## src/rtl/alu_seq_pkg.sv

```systemverilog
// Shared constants for alu_sequencer: default widths and FSM state encodings.
package alu_seq_pkg;

  localparam int NB_IN_DEF       = 8;
  localparam int NB_OUT_DEF      = 8;
  localparam int NB_CODE_DEF     = 6;
  localparam int DEBOUNCE_DEF    = 16;

  localparam logic [2:0] S_DATO1 = 3'b000;
  localparam logic [2:0] S_DATO2 = 3'b001;
  localparam logic [2:0] S_CODE  = 3'b010;
  localparam logic [2:0] S_EXEC  = 3'b011;
  localparam logic [2:0] S_SHOW  = 3'b100;

endpackage

```

## src/rtl/button_conditioner.sv

```systemverilog
// Push-button conditioner: 2-flop synchronizer, optional debounce filter
// (enabled by macro ALU_SEQUENCER_DEBOUNCE_EN), rising-edge press pulse.
module button_conditioner #(
  parameter int DEBOUNCE_CYCLES = 16
) (
  input  logic clk,
  input  logic reset,
  input  logic btn_i,
  output logic press_o
);

`ifdef ALU_SEQUENCER_DEBOUNCE_EN
  localparam bit DB_EN = 1'b1;
`else
  localparam bit DB_EN = 1'b0;
`endif

  logic sync1_q, sync2_q, prev_q;
  logic level;

  always_ff @(posedge clk) begin
    if (reset) begin
      sync1_q <= 1'b0;
      sync2_q <= 1'b0;
      prev_q  <= 1'b0;
    end else begin
      sync1_q <= btn_i;
      sync2_q <= sync1_q;
      prev_q  <= level;
    end
  end

  generate
    if (DB_EN && DEBOUNCE_CYCLES > 0) begin : g_db
      localparam int CW = $clog2(DEBOUNCE_CYCLES + 1);
      localparam logic [CW-1:0] CNT_MAX = CW'(DEBOUNCE_CYCLES - 1);
      logic          stable_q;
      logic [CW-1:0] cnt_q;

      // cnt_q counts consecutive samples that disagree with the accepted level
      always_ff @(posedge clk) begin
        if (reset) begin
          stable_q <= 1'b0;
          cnt_q    <= '0;
        end else if (sync2_q != stable_q) begin
          if (cnt_q == CNT_MAX) begin
            stable_q <= sync2_q;
            cnt_q    <= '0;
          end else begin
            cnt_q <= cnt_q + CW'(1);
          end
        end else begin
          cnt_q <= '0;
        end
      end

      assign level = stable_q;
    end else begin : g_nodb
      assign level = sync2_q;
    end
  endgenerate

  assign press_o = level & ~prev_q;

endmodule

```

## src/rtl/alu_sequencer.sv

```systemverilog
// Front-panel sequencer for an external ALU: two operands and an op-code are
// entered from switches, the result is latched and shown. Debounce is enabled
// with macro ALU_SEQUENCER_DEBOUNCE_EN.
module alu_sequencer
  import alu_seq_pkg::*;
#(
  parameter int NB_IN           = NB_IN_DEF,
  parameter int NB_OUT          = NB_OUT_DEF,
  parameter int NB_CODE         = NB_CODE_DEF,
  parameter int DEBOUNCE_CYCLES = DEBOUNCE_DEF
) (
  input  logic               clk,
  input  logic               reset,
  input  logic [NB_IN-1:0]   switch,
  input  logic               b_next,
  input  logic               b_clear,
  input  logic [NB_OUT-1:0]  alu_result,
  output logic [NB_IN-1:0]   dato1,
  output logic [NB_IN-1:0]   dato2,
  output logic [NB_CODE-1:0] op_code,
  output logic [NB_OUT-1:0]  result,
  output logic               result_valid,
  output logic [2:0]         state
);

  logic next_ev, clear_ev;

  button_conditioner #(.DEBOUNCE_CYCLES(DEBOUNCE_CYCLES)) u_next (
    .clk(clk), .reset(reset), .btn_i(b_next), .press_o(next_ev)
  );

  button_conditioner #(.DEBOUNCE_CYCLES(DEBOUNCE_CYCLES)) u_clear (
    .clk(clk), .reset(reset), .btn_i(b_clear), .press_o(clear_ev)
  );

  logic [2:0]         state_q,   state_d;
  logic [NB_IN-1:0]   dato1_q,   dato1_d;
  logic [NB_IN-1:0]   dato2_q,   dato2_d;
  logic [NB_CODE-1:0] op_code_q, op_code_d;
  logic [NB_OUT-1:0]  result_q,  result_d;
  logic               valid_q,   valid_d;

  always_comb begin
    state_d   = state_q;
    dato1_d   = dato1_q;
    dato2_d   = dato2_q;
    op_code_d = op_code_q;
    result_d  = result_q;
    valid_d   = valid_q;
    // Clear wins over next and over the S_EXEC latch
    if (clear_ev) begin
      state_d   = S_DATO1;
      dato1_d   = '0;
      dato2_d   = '0;
      op_code_d = '0;
      result_d  = '0;
      valid_d   = 1'b0;
    end else begin
      case (state_q)
        S_DATO1: if (next_ev) begin
          dato1_d = switch;
          state_d = S_DATO2;
        end
        S_DATO2: if (next_ev) begin
          dato2_d = switch;
          state_d = S_CODE;
        end
        S_CODE: if (next_ev) begin
          op_code_d = switch[NB_CODE-1:0];
          state_d   = S_EXEC;
        end
        S_EXEC: begin
          result_d = alu_result;
          valid_d  = 1'b1;
          state_d  = S_SHOW;
        end
        S_SHOW: if (next_ev) begin
          valid_d = 1'b0;
          state_d = S_DATO1;
        end
        default: state_d = S_DATO1;
      endcase
    end
  end

  always_ff @(posedge clk) begin
    if (reset) begin
      state_q   <= S_DATO1;
      dato1_q   <= '0;
      dato2_q   <= '0;
      op_code_q <= '0;
      result_q  <= '0;
      valid_q   <= 1'b0;
    end else begin
      state_q   <= state_d;
      dato1_q   <= dato1_d;
      dato2_q   <= dato2_d;
      op_code_q <= op_code_d;
      result_q  <= result_d;
      valid_q   <= valid_d;
    end
  end

  assign dato1        = dato1_q;
  assign dato2        = dato2_q;
  assign op_code      = op_code_q;
  assign result       = result_q;
  assign result_valid = valid_q;
  assign state        = state_q;

endmodule

```

## config.mk

```make
export PLATFORM = asap7
export DESIGN_NAME = alu_sequencer
export DESIGN_NICKNAME = d
export VERILOG_FILES = /design/src/rtl/alu_seq_pkg.sv /design/src/rtl/button_conditioner.sv /design/src/rtl/alu_sequencer.sv
export SDC_FILE = /design/constraint.sdc
export NUM_CORES = 1
export LEC_CHECK = 0
export BUFFER_PORTS_ARGS = -buffer_cell BUFx2_ASAP7_75t_R
export CAP_MARGIN = 20
export CORE_ASPECT_RATIO = 1.75
export CORE_MARGIN = 1
export CORE_UTILIZATION = 50
export CORNER = WC
export CTS_BUF_LIST = BUFx8_ASAP7_75t_R
export DETAILED_ROUTE_END_ITERATION = 8
export PLACE_DENSITY = 0.8
export SETUP_SLACK_MARGIN = 50.0
export SYNTH_ARGS = -nofsm -noshare
export SYNTH_HDL_FRONTEND = slang
export SYNTH_SLANG_ARGS = --single-unit
export TNS_END_PERCENT = 50
```

## constraint.sdc

```tcl
# times in ps, capacitances in fF
create_clock -name clk -period 350 [get_ports clk]
set_clock_uncertainty 20 [all_clocks]
set_input_delay 17.5 -clock clk [delete_from_list [all_inputs] [get_ports clk]]
set_output_delay 17.5 -clock clk [all_outputs]
set_load 1 [all_outputs]
```

==> results by group, run 1 <==
Die
  – Core Box Area: 51.0 sq um
  – I/O pins: 54
  – Initial core utilization: 0.515
  – Die ar.: about 87 sq um
  – # rows: 35
  – Chip Height: ~12 microns
  – Die width: 7.48 microns

Route
  – WL M3: roughly 220 microns
  – Final ANT Viol Nets: 0
  – Top Layer Used: M5
  – Drt first pass iters: 3
  – Drt first-iter violations: 22
  – Via density per instance: between 5 and 6
  – Residual DRC: 0
  – DRT M2 WL: ~160 microns
  – M4 wire length: roughly 35 microns
  – Vias: around 1700
  – Final WL: roughly 440 microns
  – DR WL/cell: ~1.3 microns

Layout
  – Layout cell share with drive strength beyond 1: 0.569
  – Fin util: 0.632
  – Syn-to-layout area delta: 22.8%
  – Layout Cells excl Fill: 330
  – Nets: about 280
  – # diodes: 0
  – Design area: about 32 sq um

Status
  – Status: completed

Synthesis
  – Cell taking the most area after synthesis: DFFHQNx1
  – Sequential area share after synthesis: 0.444
  – Synth warn: 1
  – Syn Area/Cell: between 0.1 and 0.15 sq um
  – Seq cells post-synth: 40
  – Synthesized instance count: ~200
  – Mapped cell area: roughly 26 sq um
  – Post-synth cell types: 21
  – Synthesized net count: about 220
  – Synth top area share: 0.444
  – Top cells by area, synth: DFFHQNx1 (44%), OA211x2 (14%), NAND2x1 (8.3%), INVx1 (6.2%), BUFx6f (6.1%)

Worst hold path
  – Tightest Hold Check Type: in2reg

STA
  – Setup slack after layout: between 5 and 6 ps
  – Fmax: 2.91 GHz
  – Crit path time final: between 300 and 400 ps
  – Final hold vios: 0
  – Worst rel slew slack: 0.539
  – Final period utilization: 0.983
  – Fin. max-slew vios: 0
  – Measured slew at the worst slew-check pin: 147 ps
  – Final setup viols: 0
  – Unrepaired setup endpoints after global routing: true

Global route
  – Largest net degree at the start of global routing: 35
  – GRT overflow: 0
  – GRT Util Overall: 0.0624
  – First-pass GRT wire length: 712 microns
  – Number of global-route vias before repair: 1781

Setup path
  – CP Class: reg2reg
  – CP endpoint kind: register
  – Slowest stage cell, crit path: DFFHQNx1
  – Crit path launch type: register
  – CP dominant cell by count: NAND2x1
  – CP Cell Sequence: NAND2x1 -> OR4x2 -> BUFx6f -> NAND2x1 -> OA211x2
  – CP arrival: about 370 ps
  – CP max FO: 16
  – Crit-path max cell delay: approximately 100 ps
  – Worst Path Required: ~380 ps

Job
  – Max_cap viols: 0

Placement
  – Post-DP HPWL: around 320 microns
  – Dpl cells: 299
  – GPL Wtd Cong: roughly 0.53
  – Port Buffer Count: 53
  – Place WS: approximately 3.7 ps
  – Placed cell areas: 29.2 sq um

Clock tree
  – CTS sink cnt: 40
  – Worst-Skew Late Latency: about 67 ps
  – Clock root buffer master: BUFx8
  – Deepest clock path buffer count: 2
  – TritonCTS Buffers: 5
  – CTS tree: built
  – Clock transition at path regs: around 24 ps
  – H-tree depth: 2

Power and ir drop
  – Clock power share: 0.376
  – Total power: between 200 and 250 uW
  – Leak: around 480 nW
  – Net Sw Power: approximately 45 uW
  – Maximum VDD drop: 3.48 mV
  – Sequential Power Share: 0.542
  – Combinational share of power: 0.082
  – Power per Cell Area: 6340 mW/mm^2
  – Internal power: about 160 uW
  – Net switching share of the total power: 0.219
cell type report:
cell class	count	area (sq um)
Clock inverter	3	0.219
Inverter	39	1.85
Timing Repair Buffer	88	6.95
Sequential cell	40	11.7
Multi-Input combinational cell	85	8.65
Tap cell	70	2.04
Fill cell	293	18.8
Clock buffer	5	0.875
critical path, delay by kind of cell (launching register included):
kind                   cells  cell delay (ps)
flip-flops                 1              100
AO/OA/AOI/OAI              1               41
AND/OR/NAND/NOR            3              121
buffers and inverters      1               41
path summary, 6_finish.rpt:
kind                        from           end  depth (start not counted)  slack [ps]
setup / recovery        state[0]      dato1[5]                          5           6
hold / removal     alu_result[5]     result[5]                          3           8
setup reg to reg        state[0]      dato1[5]                          5           6
hold reg to reg   u_next.sync1_q  u_next.level                          1          52
sequential cells by signal (all words and copies together), names as in the netlist:
register / cells
result: 8
u_next.level: 1
u_next.prev_q: 1
u_clear.level: 1
u_clear.prev_q: 1
dato2: 8
dato1: 8
u_clear.sync1_q: 1
u_next.sync1_q: 1
state: 3
result_valid: 1
op_code: 6
power groups by stage:
stage	combinational [mW]	sequential, mW	clock, mW
after floorplan	0.0107	0.114	0
after global placement	0.0139	0.114	0
after detailed placement	0.0141	0.114	0
after CTS	0.0166	0.111	0.0780
after global routing	0.0178	0.111	0.0815
final	0.0168	0.111	0.0769
cells in the mapped netlist, drive strengths merged:
| cell | n |
|---|---|
| NOR2 | 4 |
| AND2 | 3 |
| OR2 | 7 |
| INV | 39 |
| BUF | 41 |
| OR4 | 2 |
| OA211 | 31 |
| AO21 | 1 |
| OAI21 | 2 |
| NAND2 | 25 |
| AND4 | 2 |
| DFFHQN | 40 |
| OR5 | 1 |
| OA21 | 2 |
| OR3 | 1 |
| AND3 | 3 |
timing repair:
item / CTS / global route
setup endpoints to repair: 33 / 36
setup buffers: 1 / 3
gates cloned: 0 / 2
gates resized for setup: 0 / 10
pin swaps: 0 / 15
hold buffers: 17 / 0
endpoints found under the hold margin: 29 / 0
cells in the final DEF (no fill, tap or decap), types with 2 or more instances in the layout:
master and instances:
AND2x2 3, AND3x1 3, AND4x2 2, BUFx2 79, BUFx3 2, BUFx6f 7
BUFx8 5, DFFHQNx1 40, INVx1 35, INVx2 4, NAND2x1 24, NOR2x1 4
OA211x2 31, OA21x2 2, OAI21x1 2, OR2x2 7, OR4x2 2
logic make-up after synthesis:
family / count (synthesis) / synth area share
AOI/OAI and AO/OA: 36 / 0.158
buffers and inverters: 80 / 0.233
DFF: 40 / 0.444
and+or+nand+nor: 48 / 0.165
stage by stage:
step	hold WS, ps	setup TNS (ps)
after floorplan	-9.74	-492
after global placement	27.9	0
after detailed placement	28.6	0
after CTS	4.90	0
after global routing	3.26	-11.6
final	7.81	0
metal layers:
metal / global-route usage / up-vias
M5: 0.0300 / 0
M7: 0 / -
M3: 0.134 / 91
M1: - / 726
M4: 0.0304 / 31
M2: 0.110 / 877
M6: 0 / 0
Note: power is estimated with default switching activity, not from simulation.
==> run 2: changes to the inputs <==
==> constraint.sdc (replaced) <==
# times in ps, capacitances in fF
create_clock -name clk -period 350 [get_ports clk]
set_clock_uncertainty 20 [all_clocks]
set_input_delay 70 -clock clk [delete_from_list [all_inputs] [get_ports clk]]
set_output_delay 70 -clock clk [all_outputs]
set_load 1 [all_outputs]
==> results by group, run 2 (same netlist as run 1, synthesis figures left out) <==
Power and ir drop
  – Maximum VDD drop: 3.84 mV
  – Net switching share of the total power: 0.207
  – Net Sw Power: about 43 uW
  – Sequential Power Share: 0.534
  – Leak: 496 nW
  – Combinational share of power: 0.074
  – Power per Cell Area: between 6000 and 7000 mW/mm^2
  – Internal power: between 150 and 200 uW
  – Clock power share: 0.392

Route
  – Residual DRC: 0
  – Drt first pass iters: 2
  – Via density per instance: about 5.3
  – Final WL: ~440 microns
  – Drt first-iter violations: 31
  – DR WL/cell: roughly 1.4 microns
  – Final ANT Viol Nets: 0
  – Vias: roughly 1700

Global route
  – Grt M3 use: 0.132
  – Largest net degree at the start of global routing: 35
  – Number of global-route vias before repair: ~1700
  – GRT overflow: 0
  – GRT Util Overall: 0.0628
  – M2 GRT Util: 0.110
  – M4 Resource Use GR: 0.0341
  – First-pass GRT wire length: ~700 microns
  – Gr busiest metal: M3

Die
  – Initial core utilization: 0.515
  – # rows: 35
  – Die width: between 7 and 8 microns
  – Chip Height: ~12 microns
  – I/O pins: 54
  – Core Box Area: 51.0 sq um
  – Die ar.: just under 90 sq um

Setup path
  – Worst Path Required: between 300 and 400 ps
  – Crit path launch type: register
  – Setup crit end: result[2]
  – CP Class: reg2reg
  – Reg-to-reg critical path endpoint: result[2]
  – Worst Setup SP: state[0]
  – CP endpoint kind: register
  – Stages on worst setup path: 5
  – Worst reg2reg startpoint: state[0]
  – CP top delay family: flip-flops
  – CP arrival: ~400 ps
  – Reg2reg setup slack: -7 ps
  – Slowest stage cell, crit path: DFFHQNx1
  – Crit-path max cell delay: between 100 and 150 ps
  – Worst reg2reg path depth: 5
  – CP dominant cell by count: BUFx3
  – WP buf/inv: 2
  – CP max FO: 5
  – CP Cell Sequence: BUFx3 -> OR3x1 -> BUFx3 -> OR2x2 -> OA211x2

Clock tree
  – CTS tree: built
  – H-tree depth: 2
  – Clock transition at path regs: 23 ps
  – Clock root buffer master: BUFx8
  – Worst-Skew Late Latency: between 60 and 70 ps
  – CTS sink cnt: 40
  – Deepest clock path buffer count: 2
  – TritonCTS Buffers: 5

Layout
  – Layout cell share with drive strength beyond 1: 0.564
  – Commonest non-fill, non-tap cell in the layout: BUFx2
  – # diodes: 0
  – Nets: about 270
  – Most frequent cells in the layout: BUFx2 (55), DFFHQNx1 (40), INVx1 (35)
  – Syn-to-layout area delta: 21.5%
  – Design area: between 30 and 40 sq um
  – Layout Cells excl Fill: 320

STA
  – Fin. max-slew vios: 0
  – Fmax: around 2.8 GHz
  – Worst rel slew slack: 0.557
  – Crit path time final: between 300 and 400 ps
  – Final setup viols: 13
  – Final period utilization: 1.02
  – Final hold vios: 0
  – Setup TNS: -51.0 ps
  – Measured slew at the worst slew-check pin: roughly 140 ps
  – Unrepaired setup endpoints after global routing: true
  – Setup slack after layout: -6.58 ps
  – Worst hold slack: slightly below 7 ps

Placement
  – Dpl cells: 300
  – Post-DP HPWL: about 310 microns
  – Placed cell areas: 29.2 sq um
  – Port Buffer Count: between 50 and 60
  – GPL Wtd Cong: around 0.54

Worst hold path
  – Tightest Hold Check Type: in2reg
  – Hold Startpoint: reset

Status
  – Status: complete, but fails checks
  – Failing checks: negative setup slack

Job
  – Max_cap viols: 0
==> run 2: changes by cell type in the layout (fill, tap and decap cells not counted), sizes merged <==
cell / before / now
BUF: 93 / 84
INV: 42 / 41
==> run 2: power by group through the flow <==
stage	combinational (mW)	sequential (mW)	clock (mW)
floorplan	0.0107	0.114	0
global placement	0.0139	0.114	0
detailed placement	0.0140	0.114	0
CTS	0.0149	0.111	0.0820
global route	0.0164	0.111	0.0852
finish	0.0155	0.111	0.0814
==> run 2: area by class of cell <==
cell class	count	area [sq um]
fillers	291	19.1
flip-flops and latches	40	11.7
multi-input cells	85	8.82
repair buffers	78	6.37
well taps	70	2.04
inverters	39	1.85
clock buffers	6	1.05
clock inverters	2	0.117
==> run 2: worst min path at each step <==
stage	depth (start not counted)	slack, ps	end
6_report	2	7	u_clear.level
5_1_grt	2	7	u_next.prev_q
4_1_cts	2	7	u_next.prev_q
3_5_place_dp	1	52	u_next.level
3_3_place_gp	1	51	u_next.level
2_1_floorplan	1	43	u_clear.level
==> run 2: routing by layer <==
metal | vias to the layer above | share of wire | routed length [microns]
M7 | - | 0 | 0
M6 | 0 | 0 | 0
M5 | 0 | 0.055 | 24
M4 | 29 | 0.084 | 37
M3 | 89 | 0.50 | 220
M2 | 858 | 0.35 | 155
M1 | 706 | - | -
==> run 2: metrics by stage <==
step                power [mW]  setup WS, ps  utilization
floorplan                0.125         -33.3            -
global placement         0.128          4.37        0.572
detailed placement       0.128          4.69        0.572
CTS                      0.208         -5.06        0.614
global route             0.213         -12.9        0.625
finish                   0.208         -6.58        0.625
==> run 2: repair_timing <==
item,4_1_cts,5_1_grt
cloned,2,1
resized for setup,14,12
setup endpoints to repair,37,44
hold buffers,0,0
setup buffers,6,3
pin swaps,20,12
